`src/rtl/result_serializer_pkg.sv`:
```
// Shared constants, state encodings and sizing helper for the result serializer.
// Holds the UART byte width used by the transmitter handshake.
package result_serializer_pkg;

   localparam int DATA_W = 16;
   localparam int MAX_N  = 15;
   localparam int ADDR_W = 8;
   localparam int BYTE_W = 8;

   typedef enum logic [3:0] {
      ST_IDLE,
      ST_FETCH,
      ST_LATCH,
      ST_SEND_HI,
      ST_SEND_LO,
      ST_NEXT,
`ifdef RESULT_CHECKSUM_EN
      ST_SEND_CK,
`endif
      ST_FIN
   } ser_state_e;

   typedef enum logic [1:0] {
      HS_IDLE,
      HS_SEND,
      HS_ACK,
      HS_WAIT
   } hs_state_e;

   // Element count for a requested dimension, clamped to MAX_N; 15*15 fits in 8 bits.
   function automatic logic [7:0] frame_total(input logic [3:0] size);
      logic [7:0] n;
      n = (size > 4'(MAX_N)) ? 8'(MAX_N) : {4'd0, size};
      return n * n;
   endfunction

endpackage

```
`src/rtl/result_serializer_if.sv`:
```
// Control, result-RAM read port and UART handshake signals of the result serializer.
// master = serializer side, slave = controller/RAM/UART side.
interface result_serializer_if;
   import result_serializer_pkg::*;

   logic                start;
   logic [3:0]          matrix_size;
   logic                rd_en;
   logic [ADDR_W-1:0]   rd_addr;
   logic [DATA_W-1:0]   rd_data;
   logic [BYTE_W-1:0]   tx_data;
   logic                tx_start;
   logic                tx_busy;
   logic                busy;
   logic                done;

   modport master (
      input  start, matrix_size, rd_data, tx_busy,
      output rd_en, rd_addr, tx_data, tx_start, busy, done
   );

   modport slave (
      output start, matrix_size, rd_data, tx_busy,
      input  rd_en, rd_addr, tx_data, tx_start, busy, done
   );

endinterface

```
`src/rtl/result_serializer_tx_byte_handshake.sv`:
```
// Sends one byte over the UART start/busy handshake: SEND (wait idle), ACK (busy rises), WAIT (busy falls).
// Latency: tx_start one cycle after req when idle; stalls indefinitely while tx_busy is high, byte_done when it falls.
module result_serializer_tx_byte_handshake
   import result_serializer_pkg::*;
(
   input  logic              clk,
   input  logic              rst,
   input  logic              req,
   input  logic [BYTE_W-1:0] byte_in,
   input  logic              tx_busy,
   output logic              tx_start,
   output logic [BYTE_W-1:0] tx_data,
   output logic              byte_done
);

   hs_state_e         state_q, state_d;
   logic [BYTE_W-1:0] pend_q, pend_d;
   logic [BYTE_W-1:0] tx_data_q, tx_data_d;
   logic              tx_start_q, tx_start_d;

   // tx_data only changes when a new byte is launched, so it stays put through a busy stall.
   always_comb begin
      state_d    = state_q;
      pend_d     = pend_q;
      tx_data_d  = tx_data_q;
      tx_start_d = 1'b0;
      if (req) begin
         if (!tx_busy) begin
            tx_start_d = 1'b1;
            tx_data_d  = byte_in;
            state_d    = HS_ACK;
         end else begin
            pend_d  = byte_in;
            state_d = HS_SEND;
         end
      end else begin
         case (state_q)
            HS_SEND: if (!tx_busy) begin
               tx_start_d = 1'b1;
               tx_data_d  = pend_q;
               state_d    = HS_ACK;
            end
            HS_ACK:  if (tx_busy)  state_d = HS_WAIT;
            HS_WAIT: if (!tx_busy) state_d = HS_IDLE;
            default: ;
         endcase
      end
   end

   always_ff @(posedge clk or posedge rst) begin
      if (rst) begin
         state_q    <= HS_IDLE;
         pend_q     <= '0;
         tx_data_q  <= '0;
         tx_start_q <= 1'b0;
      end else begin
         state_q    <= state_d;
         pend_q     <= pend_d;
         tx_data_q  <= tx_data_d;
         tx_start_q <= tx_start_d;
      end
   end

   assign tx_start  = tx_start_q;
   assign tx_data   = tx_data_q;
   assign byte_done = (state_q == HS_WAIT) && !tx_busy;

endmodule

```
`src/rtl/result_serializer.sv`:
```
// Streams the N*N result matrix row-major as MSB/LSB byte pairs to the UART; optional XOR byte with RESULT_CHECKSUM_EN.
// Latency: start -> first tx_start 3 cycles; backpressure via tx_busy, held indefinitely with no timeout.
module result_serializer
   import result_serializer_pkg::*;
(
   input  logic               clk,
   input  logic               rst,
   result_serializer_if.master bus
);

   ser_state_e        state_q, state_d;
   logic [7:0]        total_q, total_d;
   logic [7:0]        idx_q, idx_d;
   logic [DATA_W-1:0] elem_q, elem_d;
   logic              rd_en_q, rd_en_d;
   logic [ADDR_W-1:0] rd_addr_q, rd_addr_d;
   logic              busy_q, busy_d;
   logic              done_q, done_d;
`ifdef RESULT_CHECKSUM_EN
   logic [BYTE_W-1:0] ck_q, ck_d;
`endif

   logic              hs_req;
   logic [BYTE_W-1:0] hs_byte;
   logic              hs_done;

   always_comb begin
      state_d   = state_q;
      total_d   = total_q;
      idx_d     = idx_q;
      elem_d    = elem_q;
      rd_addr_d = rd_addr_q;
      hs_req    = 1'b0;
      hs_byte   = elem_q[BYTE_W-1:0];
      case (state_q)
         ST_IDLE: if (bus.start) begin
            total_d = frame_total(bus.matrix_size);
            idx_d   = '0;
            state_d = (total_d == 8'd0) ? ST_FIN : ST_FETCH;
         end
         ST_FETCH: state_d = ST_LATCH;
         // RAM data is valid this cycle; the high byte goes straight to the handshake.
         ST_LATCH: begin
            elem_d  = bus.rd_data;
            hs_req  = 1'b1;
            hs_byte = bus.rd_data[DATA_W-1 -: BYTE_W];
            state_d = ST_SEND_HI;
         end
         ST_SEND_HI: if (hs_done) begin
            hs_req  = 1'b1;
            hs_byte = elem_q[BYTE_W-1:0];
            state_d = ST_SEND_LO;
         end
         ST_SEND_LO: if (hs_done) state_d = ST_NEXT;
         ST_NEXT: begin
            if (idx_q == total_q - 8'd1) begin
`ifdef RESULT_CHECKSUM_EN
               hs_req  = 1'b1;
               hs_byte = ck_q;
               state_d = ST_SEND_CK;
`else
               state_d = ST_FIN;
`endif
            end else begin
               idx_d   = idx_q + 8'd1;
               state_d = ST_FETCH;
            end
         end
`ifdef RESULT_CHECKSUM_EN
         ST_SEND_CK: if (hs_done) state_d = ST_FIN;
`endif
         ST_FIN:  state_d = ST_IDLE;
         default: state_d = ST_IDLE;
      endcase

      rd_en_d = (state_d == ST_FETCH);
      if (state_d == ST_FETCH) rd_addr_d = ADDR_W'(idx_d);
      busy_d  = (state_d != ST_IDLE);
      done_d  = (state_q == ST_FIN);
`ifdef RESULT_CHECKSUM_EN
      ck_d = (state_q == ST_IDLE) ? '0 : (hs_req ? (ck_q ^ hs_byte) : ck_q);
`endif
   end

   always_ff @(posedge clk or posedge rst) begin
      if (rst) begin
         state_q   <= ST_IDLE;
         total_q   <= '0;
         idx_q     <= '0;
         elem_q    <= '0;
         rd_en_q   <= 1'b0;
         rd_addr_q <= '0;
         busy_q    <= 1'b0;
         done_q    <= 1'b0;
`ifdef RESULT_CHECKSUM_EN
         ck_q      <= '0;
`endif
      end else begin
         state_q   <= state_d;
         total_q   <= total_d;
         idx_q     <= idx_d;
         elem_q    <= elem_d;
         rd_en_q   <= rd_en_d;
         rd_addr_q <= rd_addr_d;
         busy_q    <= busy_d;
         done_q    <= done_d;
`ifdef RESULT_CHECKSUM_EN
         ck_q      <= ck_d;
`endif
      end
   end

   result_serializer_tx_byte_handshake u_tx_hs (
      .clk       (clk),
      .rst       (rst),
      .req       (hs_req),
      .byte_in   (hs_byte),
      .tx_busy   (bus.tx_busy),
      .tx_start  (bus.tx_start),
      .tx_data   (bus.tx_data),
      .byte_done (hs_done)
   );

   assign bus.rd_en   = rd_en_q;
   assign bus.rd_addr = rd_addr_q;
   assign bus.busy    = busy_q;
   assign bus.done    = done_q;

endmodule
```
`src/flat_wrapper.sv`:
```
// flat-port wrapper written by rule: the top's interface ports become plain ports
module result_serializer_flat import result_serializer_pkg::*;
  (clk, rst, bus_start, bus_matrix_size, bus_rd_data, bus_tx_busy, bus_rd_en, bus_rd_addr, bus_tx_data, bus_tx_start, bus_busy, bus_done);
  result_serializer_if bus_i ();
  input  logic clk;
  input  logic rst;
  input wire logic [$bits(bus_i.start)-1:0] bus_start;
  input wire logic [$bits(bus_i.matrix_size)-1:0] bus_matrix_size;
  input wire logic [$bits(bus_i.rd_data)-1:0] bus_rd_data;
  input wire logic [$bits(bus_i.tx_busy)-1:0] bus_tx_busy;
  output wire logic [$bits(bus_i.rd_en)-1:0] bus_rd_en;
  output wire logic [$bits(bus_i.rd_addr)-1:0] bus_rd_addr;
  output wire logic [$bits(bus_i.tx_data)-1:0] bus_tx_data;
  output wire logic [$bits(bus_i.tx_start)-1:0] bus_tx_start;
  output wire logic [$bits(bus_i.busy)-1:0] bus_busy;
  output wire logic [$bits(bus_i.done)-1:0] bus_done;
  assign bus_i.start = bus_start;
  assign bus_i.matrix_size = bus_matrix_size;
  assign bus_i.rd_data = bus_rd_data;
  assign bus_i.tx_busy = bus_tx_busy;
  assign bus_rd_en = bus_i.rd_en;
  assign bus_rd_addr = bus_i.rd_addr;
  assign bus_tx_data = bus_i.tx_data;
  assign bus_tx_start = bus_i.tx_start;
  assign bus_busy = bus_i.busy;
  assign bus_done = bus_i.done;
  result_serializer u_core (.clk(clk), .rst(rst), .bus(bus_i));
endmodule
```
`config.mk`:
```
export PLATFORM = asap7
export DESIGN_NAME = result_serializer_flat
export DESIGN_NICKNAME = d
export VERILOG_FILES = /design/src/rtl/result_serializer_pkg.sv /design/src/rtl/result_serializer_if.sv /design/src/rtl/result_serializer_tx_byte_handshake.sv /design/src/rtl/result_serializer.sv /design/src/flat_wrapper.sv
export SDC_FILE = /design/constraint.sdc
export NUM_CORES = 1
export LEC_CHECK = 0
export BUFFER_PORTS_ARGS = -buffer_cell BUFx3_ASAP7_75t_R
export CAP_MARGIN = 20
export CORE_UTILIZATION = 50
export CORNER = WC
export CTS_BUF_LIST = BUFx4_ASAP7_75t_R
export DETAILED_ROUTE_END_ITERATION = 7
export PLACE_DENSITY = 0.72
export REMOVE_ABC_BUFFERS = 1
export SLEW_MARGIN = 20
export SYNTH_ARGS = -nofsm -noshare
export SYNTH_HDL_FRONTEND = slang
export SYNTH_HIERARCHICAL = 1
export SYNTH_MINIMUM_KEEP_SIZE = 0
export SYNTH_SLANG_ARGS = --single-unit
```
`constraint.sdc`:
```
# times in ps, capacitances in fF
create_clock -name clk -period 650 [get_ports clk]
set_clock_uncertainty 15 [all_clocks]
set_input_delay 65 -clock clk [delete_from_list [all_inputs] [get_ports clk]]
set_output_delay 65 -clock clk [all_outputs]
set_load 1 [all_outputs]
```
`asap7_excerpts/config.mk`:
```
# Excerpt of asap7/config.mk
# A value set with ?= is a default, which the design's own settings replace.
export DONT_USE_CELLS          = *x1p*_ASAP7* *xp*_ASAP7*
export DONT_USE_CELLS          += SDF* ICG*
export IO_PLACER_H             ?= M4
export IO_PLACER_V             ?= M5
export PLACE_DENSITY ?= 0.60
export MIN_ROUTING_LAYER       ?= M2
export MIN_CLK_ROUTING_LAYER   ?= M4
export MAX_ROUTING_LAYER       ?= M7
```
`asap7_excerpts/tech.lef`:
```
# Excerpt of asap7/lef/asap7_tech_1x_201209.lef
LAYER M1
  TYPE ROUTING ;
  DIRECTION VERTICAL ;
  PITCH 0.036 ;
  WIDTH 0.018 ;
END M1
LAYER M2
  TYPE ROUTING ;
  DIRECTION HORIZONTAL ;
  WIDTH 0.018 ;
  PITCH 0.045 0.036 ;
END M2
LAYER M3
  TYPE ROUTING ;
  DIRECTION VERTICAL ;
  PITCH 0.036 ;
  WIDTH 0.018 ;
END M3
LAYER M4
  TYPE ROUTING ;
  DIRECTION HORIZONTAL ;
  PITCH 0.048 ;
  WIDTH 0.024 ;
END M4
LAYER M5
  TYPE ROUTING ;
  DIRECTION VERTICAL ;
  PITCH 0.048 ;
  WIDTH 0.024 ;
END M5
LAYER M6
  TYPE ROUTING ;
  DIRECTION HORIZONTAL ;
  PITCH 0.064 ;
  WIDTH 0.032 ;
END M6
LAYER M7
  TYPE ROUTING ;
  DIRECTION VERTICAL ;
  PITCH 0.064 ;
  WIDTH 0.032 ;
  TYPE ROUTING ;
  DIRECTION VERTICAL ;
END M7
# Excerpt of asap7/lef/asap7sc7p5t_28_R_1x_220121a.lef
SITE asap7sc7p5t
  CLASS CORE ;
  SIZE 0.054 BY 0.270 ;
END asap7sc7p5t
```
`asap7_excerpts/setRC.tcl`:
```
# Excerpt of asap7/setRC.tcl
# Resistance in kohm and capacitance in fF, per um of wire. Final timing uses extracted values instead.
set_layer_rc -layer M2 -resistance 4.62311E-02 -capacitance 1.84542E-01
set_layer_rc -layer M3 -resistance 3.63251E-02 -capacitance 1.53955E-01
set_layer_rc -layer M4 -resistance 2.03083E-02 -capacitance 1.89434E-01
set_layer_rc -layer M5 -resistance 1.93005E-02 -capacitance 1.71593E-01
set_layer_rc -layer M6 -resistance 1.18619E-02 -capacitance 1.76146E-01
set_layer_rc -layer M7 -resistance 1.25311E-02 -capacitance 1.47030E-01
set_wire_rc -signal -resistance 3.23151E-02 -capacitance 1.73323E-01
set_wire_rc -clock -resistance 5.13971E-02 -capacitance 1.44549E-01
```
`asap7_excerpts/cells.lib`:
```
/* Parts of the Liberty data used for synthesis and timing (excerpt, values as in the source).
   Cells: for some kinds of gate, the type with the most total area after synthesis of run 1. Some
   cells of the worst setup path after synthesis of run 1 are included. Some of that path's arcs
   have their delay table, with only the index points near the path's slews and loads. Of an arc's
   conditions, only those that set its delay on the path are kept. The other tables are samples, cut
   to their first index points. All files have the units and conditions of the first. Everything
   else is left out. */
/* asap7/lib/NLDM/asap7sc7p5t_AO_RVT_SS_nldm_211120.lib.gz */
library (asap7sc7p5t_AO_RVT_SS_nldm_211120) {
  delay_model : table_lookup;
  capacitive_load_unit (1,ff);
  leakage_power_unit : "1pW";
  time_unit : "1ps";
  voltage_unit : "1V";
  nom_temperature : 100;
  nom_voltage : 0.63;
  operating_conditions (PVT_0P63V_100C) {
    process : 1;
    temperature : 100;
    voltage : 0.63;
  }
  lu_table_template (delay_template_7x7_x1) {
    variable_1 : input_net_transition;
    variable_2 : total_output_net_capacitance;
  }
  cell (AO32x1_ASAP7_75t_R) {
    area : 0.11664;
    pin (Y) {
      direction : output;
      function : "(A1 * A2 * A3) + (B1 * B2)";
      timing () {
        related_pin : "B1";
        timing_sense : positive_unate;
        timing_type : combinational;
        when : "(A1 * A2 * !A3 * B2)";
        cell_rise (delay_template_7x7_x1) {
          index_1 ("10, 20, 40");
          index_2 ("0.72, 1.44");
          values ( \
            "34.4663, 40.7022", \
            "37.7144, 43.8297", \
            "44.1145, 50.2219" \
          );
        }
      }
    }
    pin (A1) {
      direction : input;
      capacitance : 0.466978;
    }
    pin (A2) {
      direction : input;
      capacitance : 0.382854;
    }
    pin (A3) {
      direction : input;
      capacitance : 0.431154;
    }
    pin (B1) {
      direction : input;
      capacitance : 0.415392;
    }
    pin (B2) {
      direction : input;
      capacitance : 0.373094;
    }
  }
}
/* asap7/lib/NLDM/asap7sc7p5t_INVBUF_RVT_SS_nldm_220122.lib.gz */
library (asap7sc7p5t_INVBUF_RVT_SS_nldm_211120) {
  lu_table_template (delay_template_7x7_x1) {
    variable_1 : input_net_transition;
    variable_2 : total_output_net_capacitance;
  }
  cell (BUFx6f_ASAP7_75t_R) {
    area : 0.1458;
    pin (Y) {
      direction : output;
      function : "A";
      timing () {
        related_pin : "A";
        timing_sense : positive_unate;
        timing_type : combinational;
        cell_fall (delay_template_7x7_x1) {
          index_1 ("10, 20, 40");
          index_2 ("2.88, 5.76");
          values ( \
            "25.3251, 28.6431", \
            "28.8082, 32.1925", \
            "35.6888, 39.0962" \
          );
        }
      }
    }
    pin (A) {
      direction : input;
      capacitance : 1.11924;
    }
  }
}
/* asap7/lib/NLDM/asap7sc7p5t_OA_RVT_SS_nldm_211120.lib.gz */
library (asap7sc7p5t_OA_RVT_SS_nldm_211120) {
  power_lut_template (power_template_7x7_x1) {
    variable_1 : input_transition_time;
    variable_2 : total_output_net_capacitance;
  }
  cell (OA21x2_ASAP7_75t_R) {
    area : 0.10206;
    leakage_power () {
      value : 2495.68;
    }
    pin (Y) {
      direction : output;
      function : "(A1 * B) + (A2 * B)";
      internal_power () {
        related_pin : "B";
        when : "(!A1 * A2)";
        rise_power (power_template_7x7_x1) {
          index_1 ("5, 10");
          index_2 ("1.44, 2.88, 5.76");
          values ( \
            "0.137654, 0.143701, 0.149335", \
            "0.135728, 0.141562, 0.147293" \
          );
        }
      }
    }
    pin (A1) {
      direction : input;
      capacitance : 0.513005;
    }
    pin (A2) {
      direction : input;
      capacitance : 0.542924;
    }
    pin (B) {
      direction : input;
      capacitance : 0.531608;
    }
  }
}
/* asap7/lib/NLDM/asap7sc7p5t_SEQ_RVT_SS_nldm_220123.lib */
library (asap7sc7p5t_SEQ_RVT_SS_nldm_220123) {
  power_lut_template (passive_power_template_7x1) {
    variable_1 : input_transition_time;
  }
  cell (DFFASRHQNx1_ASAP7_75t_R) {
    area : 0.37908;
    leakage_power () {
      value : 4004.39;
    }
    pin (QN) {
      direction : output;
      function : "IQN";
    }
    pin (CLK) {
      direction : input;
      capacitance : 0.433982;
      internal_power () {
        when : "(!D * !RESETN * !SETN * !QN)";
        rise_power (passive_power_template_7x1) {
          index_1 ("5, 10");
          values ( \
            "0.212268, 0.210696" \
          );
        }
      }
    }
    pin (D) {
      direction : input;
      capacitance : 0.527811;
    }
    pin (RESETN) {
      direction : input;
      capacitance : 0.704025;
    }
    pin (SETN) {
      direction : input;
      capacitance : 1.02641;
    }
    ff (IQN,IQNN) {
      clear : "!SETN";
      clocked_on : "CLK";
      next_state : "!D";
      preset : "!RESETN";
    }
  }
}
/* asap7/lib/NLDM/asap7sc7p5t_SIMPLE_RVT_SS_nldm_211120.lib.gz */
library (asap7sc7p5t_SIMPLE_RVT_SS_nldm_211120) {
  lu_table_template (delay_template_7x7_x1) {
    variable_1 : input_net_transition;
    variable_2 : total_output_net_capacitance;
  }
  cell (NAND2x1_ASAP7_75t_R) {
    area : 0.08748;
    leakage_power () {
      value : 1019.9;
    }
    pin (Y) {
      direction : output;
      function : "(!A) + (!B)";
    }
    pin (A) {
      direction : input;
      capacitance : 0.924899;
    }
    pin (B) {
      direction : input;
      capacitance : 0.924444;
    }
  }
  cell (OR5x2_ASAP7_75t_R) {
    area : 0.13122;
    pin (Y) {
      direction : output;
      function : "(A) + (B) + (C) + (D) + (E)";
      timing () {
        related_pin : "B";
        timing_sense : positive_unate;
        timing_type : combinational;
        cell_fall (delay_template_7x7_x1) {
          index_1 ("10, 20, 40");
          index_2 ("2.88, 5.76, 11.52");
          values ( \
            "88.455, 101.067, 120.825", \
            "90.2628, 102.862, 122.645", \
            "93.9344, 106.521, 126.313" \
          );
        }
      }
    }
    pin (A) {
      direction : input;
      capacitance : 0.482378;
    }
    pin (B) {
      direction : input;
      capacitance : 0.432073;
    }
    pin (C) {
      direction : input;
      capacitance : 0.430421;
    }
    pin (D) {
      direction : input;
      capacitance : 0.432765;
    }
    pin (E) {
      direction : input;
      capacitance : 0.470521;
    }
  }
  cell (XNOR2x2_ASAP7_75t_R) {
    area : 0.16038;
    pin (Y) {
      direction : output;
      function : "(A * B) + (!A * !B)";
      timing () {
        related_pin : "A";
        timing_sense : negative_unate;
        timing_type : combinational;
        when : "!B";
        cell_fall (delay_template_7x7_x1) {
          index_1 ("10, 20");
          index_2 ("1.44, 2.88");
          values ( \
            "52.5217, 58.1019", \
            "55.9613, 61.532" \
          );
        }
      }
    }
    pin (A) {
      direction : input;
      capacitance : 0.902191;
    }
    pin (B) {
      direction : input;
      capacitance : 0.858791;
    }
  }
}
```
---- Cells and area after synthesis of run 1, for the excerpt's cell types ----
instances and area
  library cell                   count  area (um^2)
  DFFASRHQNx1                    56     21.228
  OA21x2                         34     3.470
  NAND2x1                        32     2.799
  XNOR2x2                        5      0.802
  BUFx6f                         2      0.292
  OR5x2                          1      0.131
  AO32x1                         1      0.117
  types not in the excerpt (31)  186    17.204
  all cells                      317    46.044

---- Slew, load and delay along the worst setup path after synthesis of run 1 ----
OpenSTA, ideal clock, no wires.
start of the path
  path type ............................... register to register
  clock arrival at the launching flip-flop .. 0.0 ps
arc by arc
  library cell  timing arc  edges       slew at the input (ps)  load capacitance (fF)  arc delay (ps)  output arrival (ps)
  DFFASRHQNx1   CLK->QN     rise->rise  0.0                     4.65                   108.9           108.9
  AND3x1        B->Y        rise->rise  85.9                    1.66                   58.3            167.2
  AND2x2        B->Y        rise->rise  34.5                    1.41                   37.3            204.5
  XNOR2x2       A->Y        rise->fall  19.6                    0.43                   51.9            256.4
  OR5x2         B->Y        fall->fall  13.9                    4.25                   95.2            351.6
  OA211x2       A2->Y       fall->fall  48.7                    1.12                   59.6            411.1
  BUFx6f        A->Y        fall->fall  22.9                    5.50                   32.9            444.0
  NAND2x2       B->Y        fall->rise  16.7                    4.06                   25.3            469.3
  AO32x1        B1->Y       rise->rise  39.5                    0.59                   42.8            512.1
  BUFx3         A->Y        rise->rise  20.2                    0.53                   24.8            537.0
at the end point
  arrival time ............................ 537.0 ps
  data required time ...................... 602.0 ps
  setup slack ............................. 65.1 ps

==> results of run 1 <==
==> cells in the mapped netlist, types with 7 or more instances <==
library cell / count / area [µm²]
AO21x1: 21 / 1.84
NAND2x1: 32 / 2.80
DFFASRHQNx1: 56 / 21.2
OR3x1: 8 / 0.700
AO21x2: 9 / 0.919
BUFx2: 10 / 0.729
OA21x2: 34 / 3.47
AND4x1: 14 / 1.43
AND3x1: 11 / 0.962
INVx1: 41 / 1.79
NOR2x1: 11 / 0.962
OR2x4: 7 / 0.816
==> kinds of logic after synthesis <==
kind of cell	count (synthesis)	synth area share, %
buffers and inverters	60	8.17
xor gates and xnor gates	10	3.48
AOI/OAI and AO/OA	84	19.4
and+or+nand+nor	105	22.6
other	2	0.190
DFF	56	46.1
==> worst paths after layout <==
check,start,endpoint,cells after the start
max,u_core/total_q[2],u_core/bus.rd_addr[3],8
min,bus_tx_busy,u_core/u_tx_hs/state_q[0],3
max reg2reg,u_core/total_q[2],u_core/bus.rd_addr[3],8
min reg2reg,u_core/elem_q[2],u_core/elem_q[2],2
max in group asynchronous,rst,u_core/idx_q[1],5
min in group asynchronous,rst,u_core/u_tx_hs/tx_data[1],4
==> routing by layer <==
layer  GRT usage, %  share of wire (%)
M7                0                  0
M6                0                  0
M5             2.05                3.3
M4             2.28                 10
M3             14.6                 48
M2             17.8                 39
==> power by group through the flow <==
stage | combinational [µW] | sequential (µW) | clock [µW]
5_1_grt | 223 | 149 | 44.8
3_5_place_dp | 211 | 149 | 0
3_3_place_gp | 209 | 149 | 0
4_1_cts | 213 | 147 | 42.5
2_1_floorplan | 170 | 146 | 0
6_report | 212 | 147 | 41.5
==> worst register-to-register path, stage by stage, from the launching register on <==
cell	delay (ps)
DFFASRHQNx1	129
AND3x1	61
AND2x2	39
XNOR2x2	53
OR5x2	93
BUFx2	65
NAND2x1	43
AND5x1	65
AO21x1	26
==> layout by cell type, fill, tap and decap left out, types with 2 or more instances in the layout <==
cell,n
NAND3x1,2
INVx1,40
OR2x4,7
AO21x2,9
AND3x1,11
AND4x1,14
OAI21x1,5
NAND2x2,5
BUFx4f,2
BUFx3,44
INVx2,2
OR3x1,8
OA211x2,4
XNOR2x2,5
DFFASRHQNx1,56
BUFx4,5
OA21x2,34
BUFx2,16
AO221x1,2
AOI211x1,3
XOR2x2,5
AOI21x1,2
INVx5,2
NAND2x1,32
AO21x1,21
AND2x2,5
OR2x2,5
TIEHIx1,56
NOR2x1,11
==> registers in the layout, summed over array words and instances, names as in the netlist <==
signal,flops
u_core/elem_q,8
u_core/u_tx_hs/tx_start,1
u_core/bus.rd_addr,8
u_core/total_q,7
u_core/u_tx_hs/state_q,2
u_core/bus.rd_en,1
u_core/state_q,3
u_core/bus.busy,1
u_core/idx_q,8
u_core/bus.done,1
u_core/u_tx_hs/tx_data,8
u_core/u_tx_hs/pend_q,8
==> stage by stage <==
step | hold slack [ps] | area, µm²
6_report | 11.3 | 55.0
5_1_grt | 7.82 | 55.0
4_1_cts | 2.60 | 54.6
3_5_place_dp | 85.2 | 52.8
3_3_place_gp | 84.4 | 52.8
2_1_floorplan | 62.0 | 46.6
==> layout make-up <==
class	count	area share (%)
Timing Repair Buffer	62	9.55
Multi-Input combinational cell	199	38.2
Clock buffer	5	0.929
Clock inverter	3	0.982
Tie cell	56	4.46
Sequential cell	56	38.6
Inverter	43	3.58
Tap cell	70	3.71
==> what timing repair did <==
action	in CTS	in global routing
hold buffers	10	2
setup endpoints to repair	0	0
hold endpoints to repair	25	5
setup buffers	0	0
==> flow_summary.ini, run 1 <==
[routing]
wirelength_um = 810
m4_length_um = 83
drcViolationCount = 0
wl_m3_um = 385
vias = 3081
drt-m2-wl_um = 314
ant_nets = 0
routed_via_density = 6.24
drt_iter0_drc = 62
wl_per_cell_um = 1.64
drt-pass1-iter-count = 4

[sta]
rsz0062_at_grt = false
slew-limit-headroom_pct = 53.5
drv_slew = 0
period_needed_ps = 607
setup_slack_ps = 42.6
tightest_slew_ps = 149
setup_tns_ps = 0
setup_violations = 0
fmax_ghz = 1.65
fin_crit_sh_pct = 93.5
hold_viol_final = 0

[worst_setup_path]
slowest_stage = DFFASRHQNx1
regToRegSetupSlack_ps = 43
crit_fanout = 11
cp.arrival_ps = 659
crit_path_start_kind = flop
path_class = reg -> reg
critPathBufInv = 1
worstPathRequired_ps = 701
cp-end-kind = flop
cp_cell_sequence = AND3x1 > AND2x2 > XNOR2x2 > OR5x2 > BUFx2 > NAND2x1 > AND5x1 > AO21x1
cp_top_family = simple AND/OR/NAND/NOR gates
slowest_delay_ps = 129

[clock_network]
cts_inserted_buffers = 5
clk_path_buf_depth = 2
cts_tree = done
root_buffer = BUFx4
clock_latency_ps = 88
h-tree-depth = 2
path_clk_slew_ps = 50
cts.repair.resized = 0
cts_sinks = 56

[die]
dieArea_um2 = 134
num_rows = 35
die_w_um = 11.6
initial_core_util_pct = 51.0
core_area_um2 = 90.3
die_h_um = 11.6
io-pin-count = 44

[cells_and_area]
nNetsFinal = 447
syn_to_final_growth_pct = 19.3
drive_above_1_share_pct = 36.8
n_antenna_cell = 0
stdcell_count = 494
multi_input_area_um2 = 21.0
final_util_pct = 60.8
nFillCells = 494
regArea_um2 = 21.2

[power]
powerDensity_nw_per_um2 = 7280
finalPower_uw = 400
comb_power_share_pct = 53.0
p_leak_uw = 0.514
switchingPower_uw = 149
internal-power_uw = 250
clkPwrFrac_pct = 10.4
swShare_pct = 37.3
peakVddDrop_v = 0.00240
seqPwrFrac_pct = 36.7

[synth]
ys_seq_elements = 56
async_flop_share_pct = 100
avgSynthCellArea_um2 = 0.145
synthCells = 317
syn_area_um2 = 46.0
synth_cell_types = 38
yosysWarnings = 34
ys_seq_area_share_pct = 46.1
synth-main-ff-cell = DFFASRHQNx1

[placed_design]
place_inst = 472
portBuffers = 43
post-place-ws_ps = 44.2
hpwl_um = 612
gp_congestion = 0.591

[flow_run]
drv_cap = 0

[worst_hold_path]
hold_class = in -> reg

[global_route]
grt_pass1_wl_mm = 1.32
grt_max_degree = 25
grt.overflow.total = 0
gr-usage-all-layers_pct = 7.47
grt_pass1_vias = 2789

[outcome]
outcome = complete, no violations
Power figures use the tool's default switching activity.
==> run 2, diff against run 1 <==
--- a/config.mk
+++ b/config.mk
@@ -7,11 +7,11 @@
 export LEC_CHECK = 0
 export BUFFER_PORTS_ARGS = -buffer_cell BUFx3_ASAP7_75t_R
 export CAP_MARGIN = 20
-export CORE_UTILIZATION = 50
+export CORE_UTILIZATION = 45
 export CORNER = WC
 export CTS_BUF_LIST = BUFx4_ASAP7_75t_R
 export DETAILED_ROUTE_END_ITERATION = 7
-export PLACE_DENSITY = 0.72
+export PLACE_DENSITY = 0.66
 export REMOVE_ABC_BUFFERS = 1
 export SLEW_MARGIN = 20
 export SYNTH_ARGS = -nofsm -noshare
==> run 2 against run 1 <==
Combinational power about the same; clock power down 4%; core utilization down 5.6 points; total power down 0.24%; sequential share of layout area down 0.36 points; register-to-register slack about the same; die area up 9.2%; via count up 0.84%; largest cell class unchanged; non-clock buffer count up 3; critical endpoint unchanged; worst setup slack worse by 0.28 ps; sequential cell count unchanged; final area up 0.93%.
==> flow_summary.ini, run 2 (synthesized netlist as in run 1, its figures left out) <==
[clock_network]
cts_setup_buffers = 0
h-tree-depth = 2
cts_tree = done
cts.repair.resized = 0
cts_inserted_buffers = 5
clk_path_buf_depth = 2
hold_buffers = 11
clock_latency_ps = 89
cts_sinks = 56
root_buffer = BUFx4
path_clk_slew_ps = 47

[routing]
drt-m2-wl_um = 346
wl_per_cell_um = 1.67
ant_nets = 0
drt_iter0_drc = 94
m4_length_um = 65
wirelength_um = 837
drcViolationCount = 0
vias = 3107
routed_via_density = 6.20
drt-pass1-iter-count = 4
dr.max_layer_used = M5
wl_m3_um = 395

[worst_setup_path]
worstPathRequired_ps = 699
cp-end-kind = flop
worst_r2r_endpoint = u_core/bus.rd_addr[3]
crit_path_start_kind = flop
regToRegSetupSlack_ps = 42
rr_worst_depth = 8
cp.arrival_ps = 656
crit_fanout = 11
crit-reg2reg-launch = u_core/total_q[2]
path_class = reg -> reg

[cells_and_area]
syn_to_final_growth_pct = 20.5
layout_common_cells = 56 x DFFASRHQNx1, 56 x TIEHIx1, 45 x BUFx3
drive_above_1_share_pct = 37.2
nNetsFinal = 450
n_antenna_cell = 0

[worst_hold_path]
hold_class = in -> async

[sta]
rsz0062_at_grt = false
setup_tns_ps = 0
drv_slew = 0
holdWs_ps = 9.42
slew-limit-headroom_pct = 62.0
fin_crit_sh_pct = 93.5
tightest_slew_ps = 122
hold_viol_final = 0
period_needed_ps = 608
fmax_ghz = 1.65
setup_violations = 0

[die]
initial_core_util_pct = 45.9
dieArea_um2 = 147
io-pin-count = 44
die_h_um = 12.1
core_area_um2 = 100
die_w_um = 12.1
num_rows = 37

[global_route]
grt.overflow.total = 0
grt_max_degree = 25
grt_pass1_vias = 2856
grt_pass1_wl_mm = 1.37
gr-usage-all-layers_pct = 7.16

[placed_design]
hpwl_um = 626
portBuffers = 43
gp_congestion = 0.546

[power]
internal-power_uw = 250
swShare_pct = 37.2
peakVddDrop_v = 0.00266
comb_power_share_pct = 53.3
finalPower_uw = 399
switchingPower_uw = 149
clkPwrFrac_pct = 10.0
p_leak_uw = 0.522
powerDensity_nw_per_um2 = 7200
seqPwrFrac_pct = 36.7

[flow_run]
drv_cap = 0

[outcome]
outcome = complete, no violations
run 2: cell types whose count changed in the layout (fill, tap and decap cells not counted), sizes merged:
cell  previous run  this run
BUF             67        70
run 2: how the worst max path moves through the flow:
| stage | from | endpoint | slack, ps | cells past startpoint |
|---|---|---|---|---|
| 2_1_floorplan | u_core/total_q[2] | u_core/bus.rd_addr[0] | 51 | 7 |
| 3_3_place_gp | u_core/total_q[2] | u_core/bus.rd_addr[3] | 50 | 8 |
| 3_5_place_dp | u_core/total_q[2] | u_core/bus.rd_addr[3] | 43 | 8 |
| 4_1_cts | u_core/total_q[2] | u_core/bus.rd_addr[3] | 40 | 8 |
| 5_1_grt | u_core/total_q[2] | u_core/bus.rd_addr[3] | 27 | 8 |
| 6_report | u_core/total_q[2] | u_core/bus.rd_addr[3] | 42 | 8 |
run 2: worst max-delay path, stage by stage (launching register included):
cell and delay, ps:
DFFASRHQNx1 128, AND3x1 62, AND2x2 39, XNOR2x2 52, OR5x2 92, BUFx2 64
NAND2x1 40, AND5x1 65, AO21x1 26
run 2: power by group through the flow:
stage	Sequential, µW	Clock [µW]	Combinational, µW
after floorplan	146	0	170
after global placement	149	0	210
after detailed placement	149	0	212
after CTS	147	40.8	214
after global routing	149	42.7	225
final	147	39.8	213
run 2: cell type report:
class                   count  area (µm²)
inverters                  43        1.97
clock inverters             3       0.467
multi-input cells         199        21.0
fillers                   545        44.9
tie cells                  56        2.45
clock buffers               5       0.510
well taps                  74        2.16
repair buffers             65        5.72
flip-flops and latches     56        21.2
run 2: through the flow:
stage	utilization (%)	setup WS, ps	instances	instance area [µm²]
after floorplan	-	51.3	354	46.6
after global placement	52.7	50.5	475	52.8
after detailed placement	53.0	43.1	477	53.2
after CTS	54.8	39.8	496	55.0
after global routing	55.3	26.6	501	55.5
final	55.3	42.3	501	55.5
run 2: per-layer routing:
layer | track usage (%) | vias up
M1 | - | 1212
M2 | 17.6 | 1704
M3 | 13.4 | 160
M4 | 2.03 | 31
M5 | 2.29 | 0
M6 | 0 | 0
M7 | 0 | -
